===== src/rtl/idct_pkg.sv =====
// Shared constants and types for the IDCT coefficient stream.
// Block lengths, mode encoding and read-FSM state encoding.
package idct_pkg;

  localparam int W_COEF = 25;

  localparam logic MODE_4X4 = 1'b0;
  localparam logic MODE_8X8 = 1'b1;

  localparam int LEN_4X4 = 16;
  localparam int LEN_8X8 = 64;

  typedef enum logic [1:0] {
    ST_IDLE,
    ST_SEND,
    ST_GAP
  } rd_state_t;

endpackage


===== src/rtl/idct_coef_bank.sv =====
// Ping-pong coefficient storage: 2 x 64 words, one write port,
// one asynchronous read port, contents never reset.
module idct_coef_bank
  import idct_pkg::*;
#(
  parameter int W = W_COEF
) (
  input  logic         clk,
  input  logic         we,
  input  logic         wbank,
  input  logic [5:0]   waddr,
  input  logic [W-1:0] wdata,
  input  logic         rbank,
  input  logic [5:0]   raddr,
  output logic [W-1:0] rdata
);

  logic [W-1:0] mem [2][64];

  always_ff @(posedge clk) begin
    if (we) mem[wbank][waddr] <= wdata;
  end

  assign rdata = mem[rbank][raddr];

endmodule


===== src/rtl/idct_coef_tx.sv =====
// Serial coefficient transmitter: commits 4x4/8x8 blocks into
// a ping-pong buffer and streams them one word per cycle.
module idct_coef_tx
  import idct_pkg::*;
#(
  parameter int W   = W_COEF,
  parameter int GAP = 1
) (
  input  logic         clk,
  input  logic         reset,
  input  logic         wr_en,
  input  logic [5:0]   wr_addr,
  input  logic [W-1:0] wr_data,
  input  logic         commit,
  input  logic         commit_mode,
  output logic         commit_ready,
  output logic [W-1:0] seq_out,
  output logic         seq_mode,
  output logic         seq_valid,
  output logic         seq_first,
  output logic         seq_last,
  output logic         busy
);

  localparam logic [2:0] GAP_M1 =
    (GAP > 0) ? 3'(GAP - 1) : 3'd0;
  localparam logic [5:0] LAST_4X4 = 6'(LEN_4X4 - 1);
  localparam logic [5:0] LAST_8X8 = 6'(LEN_8X8 - 1);

  logic [1:0]   full;
  logic [1:0]   bmode;
  logic         wb;
  logic         rb;
  logic [5:0]   cnt;
  logic [2:0]   gcnt;
  rd_state_t    state;
  logic [W-1:0] rd_data;
  logic         wr_ok;
  logic         cm_ok;
  logic         go;
  logic         cur_mode;
  logic         is_last;

  assign commit_ready = ~full[wb];
  assign wr_ok = wr_en & commit_ready;
  assign cm_ok = commit & commit_ready;
  assign busy  = (|full) || (state != ST_IDLE);

  // A word is registered in every SEND cycle and on the IDLE
  // cycle that launches a block, giving commit-to-data of 2.
  assign go = (state == ST_SEND) ||
              ((state == ST_IDLE) && full[rb]);
  assign cur_mode = bmode[rb];
  assign is_last  = cnt == ((cur_mode == MODE_8X8) ?
                            LAST_8X8 : LAST_4X4);

  idct_coef_bank #(.W(W)) u_bank (
    .clk   (clk),
    .we    (wr_ok),
    .wbank (wb),
    .waddr (wr_addr),
    .wdata (wr_data),
    .rbank (rb),
    .raddr (cnt),
    .rdata (rd_data)
  );

  always_ff @(posedge clk or negedge reset) begin
    if (!reset) begin
      full      <= '0;
      bmode     <= '0;
      wb        <= 1'b0;
      rb        <= 1'b0;
      cnt       <= '0;
      gcnt      <= '0;
      state     <= ST_IDLE;
      seq_out   <= '0;
      seq_mode  <= 1'b0;
      seq_valid <= 1'b0;
      seq_first <= 1'b0;
      seq_last  <= 1'b0;
    end else begin
      if (cm_ok) begin
        full[wb]  <= 1'b1;
        bmode[wb] <= commit_mode;
        wb        <= ~wb;
      end
      if (go) begin
        seq_out   <= rd_data;
        seq_valid <= 1'b1;
        seq_first <= (cnt == 6'd0);
        seq_last  <= is_last;
        seq_mode  <= cur_mode;
        if (is_last) begin
          full[rb] <= 1'b0;
          rb       <= ~rb;
          cnt      <= '0;
          if (GAP > 0) begin
            state <= ST_GAP;
            gcnt  <= GAP_M1;
          end else if (full[~rb]) begin
            state <= ST_SEND;
          end else begin
            state <= ST_IDLE;
          end
        end else begin
          cnt   <= cnt + 6'd1;
          state <= ST_SEND;
        end
      end else begin
        seq_out   <= '0;
        seq_valid <= 1'b0;
        seq_first <= 1'b0;
        seq_last  <= 1'b0;
        if (state == ST_GAP) begin
          if (gcnt == 3'd0) state <= ST_IDLE;
          else gcnt <= gcnt - 3'd1;
        end
      end
    end
  end

endmodule


===== config.mk =====
export PLATFORM = asap7
export DESIGN_NAME = idct_coef_tx
export DESIGN_NICKNAME = d
export VERILOG_FILES = /design/src/rtl/idct_pkg.sv /design/src/rtl/idct_coef_bank.sv /design/src/rtl/idct_coef_tx.sv
export SDC_FILE = /design/constraint.sdc
export NUM_CORES = 2
export LEC_CHECK = 0
export ABC_AREA = 0
export BUFFER_PORTS_ARGS = -buffer_cell BUFx4_ASAP7_75t_R
export CORE_MARGIN = 3
export CORE_UTILIZATION = 35
export CORNER = BC
export CTS_CLUSTER_SIZE = 20
export DETAILED_ROUTE_END_ITERATION = 7
export SETUP_SLACK_MARGIN = 30.0
export SYNTH_ARGS = -nofsm -noshare
export SYNTH_HDL_FRONTEND = slang
export SYNTH_HIERARCHICAL = 1
export SYNTH_MINIMUM_KEEP_SIZE = 0
export SYNTH_SLANG_ARGS = --single-unit

===== constraint.sdc =====
# times in ps, capacitances in fF
create_clock -name clk -period 380 [get_ports clk]
set_input_delay 19 -clock clk [delete_from_list [all_inputs] [get_ports clk]]
set_output_delay 19 -clock clk [all_outputs]
set_load 10 [all_outputs]

==> metrics.txt <==
register area share after synthesis between 40% and 50%; unrepaired setup endpoints after global routing true; clock buffer depth 4; Worst-Margin Slew slightly below 300 ps; worst path cell trace INVx6, BUFx12f, BUFx10, NOR2x1, AO21x1, AO221x1, OA221x2, OA33x2, OA221x2, AND2x2; number of fill cells 28643; Yosys top cell area share between 40% and 50%; worst-skew pair later-pin latency 115 ps; Post-Syn Instances 17369; Placer Congestion between 0.5 and 0.6; failing checks setup timing; status finished, violations left; I/O pins 67; Antenna Violating Nets Remaining 0; Req. time, crit path slightly below 500 ps; Via density 8.212; setup ws final -4.899 ps; Clk pwr share 24.5%; Final Hold Viols 0; # port buffers 66; synthesized area per cell between 0.1 and 0.15 um^2; Layout Utilization between 30% and 40%; Final HPWL DP between 30000 and 40000 um; synth top area cells DFFHQNx1 43%, NOR2x1 15%, AO21x1 15%; period utilization 101.3%; commonest non-fill, non-tap cells in the layout 3722 x NOR2x1, 3704 x AO21x1, 3200 x DFFHQNx1; Seq pwr share between 30% and 40%; Routed WL 57300 um; Slew HR approximately 8.6%; first-pass GRT wire length 80330 um; most common cell after layout, fill and taps aside NOR2x1; post-synthesis register bit count around 3200; flop-to-flop setup slack -5 ps; Fin Hold WS 31.41 ps; antenna diode count 0; Pre-antenna DRT Iters 6; Clock Pin Slew Worst Setup and Hold Paths about 13 ps; core area about 6200 um^2; Multi-input gate area about 1000 um^2; Gate power share 41.6%; post-synth top area cell DFFHQNx1; CP peak stage delay between 50 and 60 ps; nets around 17000; reg2reg path depth 10; Post-Syn Area 2189 um^2; CP Launch Type register; Worst EP arrival about 490 ps; CP Max Fanout 69; Fmax approximately 2600 MHz; vias in the first global route between 100k and 150k; die height 85.08 um; Peak VDD IR 7.737 mV; count of final setup violators 2; # H-tree levels 4; GR Overflow Total 0; area delta synth->final 4.844%; Sequential Area approximately 950 um^2; clock sink count 3246; Crit-path slowest cell DFFASRHQNx1; critical path class reg2reg; Cell Rows 292; P per Cell Area between 15000 and 20000 nW/um^2; min-delay worst type in2async; largest net degree at the start of global routing 100; Iter 0 DRT Violations between 3000 and 4000; clock skew ~14 ps; internal power slightly above 30 mW; crit end category register; share of layout cells above drive strength 1 ~19%; post-DR wirelength/cell 3.177 um; TritonCTS Buffers 185; Via Count about 150k; die area between 7000 and 8000 um^2; Root Buffer BUFx16f; Setup Slack @ Placement -5.401 ps; final worst path period need a little under 400 ps; Pins Over Slew Limit 0; cell mode on critical path OA221x2; switching pwr around 15 mW; library cells used by synthesis 36; max_cap viols 0; Leak approximately 1500 nW; die width approximately 85 um; DRC violations left 0; Sw Share around a third; gr usage total 8.993%; CTS tree done; Initial Utilization about a third; Ys Warns 33
-- cell usage after synthesis (all sizes together) --
library cell  count
OA211          1000
OR4             101
NOR2           3740
AO22              1
TIEHI             1
DFFHQN         3200
AOI211            2
AO221           300
BUF            1664
OA33             25
OA221           175
NAND2          1018
AND4              9
AO33              1
AND2             71
AND3             72
AO31             50
XNOR2             5
OAI21           106
AO21           3706
OR3               7
DFFASRHQN        46
AOI21             2
OA21            404
INV            1555
OR2             108
-- power groups by stage --
stage          Combinational (mW)  Sequential, mW  Clock (mW)
6_report                     19.0            15.5        11.2
5_1_grt                      19.6            15.5        11.6
4_1_cts                      18.7            15.5        11.3
3_5_place_dp                 18.5            16.0           0
3_3_place_gp                 18.5            16.0           0
2_1_floorplan                15.1            15.8           0
-- through the flow --
step                      instances  TNS (ps)  power (mW)  area [um^2]
after floorplan               17414         0       30.93         2191
after global placement        17560    -1.700       34.50         2185
after detailed placement      17560    -19.66       34.49         2185
after CTS                     18014         0       45.50         2290
after global routing          18035         0       46.74         2295
final                         18035    -7.239       45.70         2295
-- state kept, by name (all words and copies together), names as in the netlist --
| name | count |
|---|---|
| cnt | 6 |
| seq_mode | 1 |
| seq_valid | 1 |
| wb | 1 |
| bmode | 2 |
| seq_last | 1 |
| u_bank/mem | 3200 |
| gcnt | 3 |
| seq_out | 25 |
| rb | 1 |
| state | 2 |
| full | 2 |
| seq_first | 1 |
-- path summary, 6_finish.rpt --
check,start,to
max,rb,seq_out[18]
min,reset,wb
max reg2reg,rb,seq_out[18]
min reg2reg,gcnt[2],gcnt[2]
max in group asynchronous,reset,seq_out[12]
min in group clk,wr_data[5],u_bank/mem[0][255]
-- critical path, delay by kind of cell, from the launching register on --
kind / cells / cell delay (ps)
AO/OA/AOI/OAI: 5 / 142
AND/OR/NAND/NOR: 2 / 33
flip-flops: 1 / 55
buffers and inverters: 3 / 65
-- cell type report --
type / instances / share of cell area [%]
Tie cell: 46 / 0.08767
Timing Repair inverter: 1 / 0.003812
Clock buffer: 213 / 3.608
Tap cell: 1025 / 1.302
Timing Repair Buffer: 1039 / 4.824
Multi-Input combinational cell: 10903 / 45.68
Sequential cell: 3246 / 41.42
Clock inverter: 7 / 0.09529
Inverter: 1555 / 2.985
-- timing repair --
action	in CTS	in global routing
pin swaps	0	10
hold buffers	226	0
endpoints found under the hold margin	2904	0
setup endpoints to repair	572	1531
setup buffers	7	18
cloned	1	2
-- layer usage --
metal / global-route usage [%] / wire, um
M2: 21.83 / 23270
M3: 18.33 / 27260
M4: 1.970 / 5384
M5: 1.329 / 1269
M6: 0.08078 / 58
M7: 0.06938 / 53
-- kinds of logic after synthesis --
family / synth area share, %
XOR/XNOR: 0.03863
buffers and inverters: 8.782
other: 0.001998
AO/OA/AOI/OAI: 27.19
AND/OR/NAND/NOR: 20.56
flip-flops: 43.42
Power figures use the tool's default switching activity.
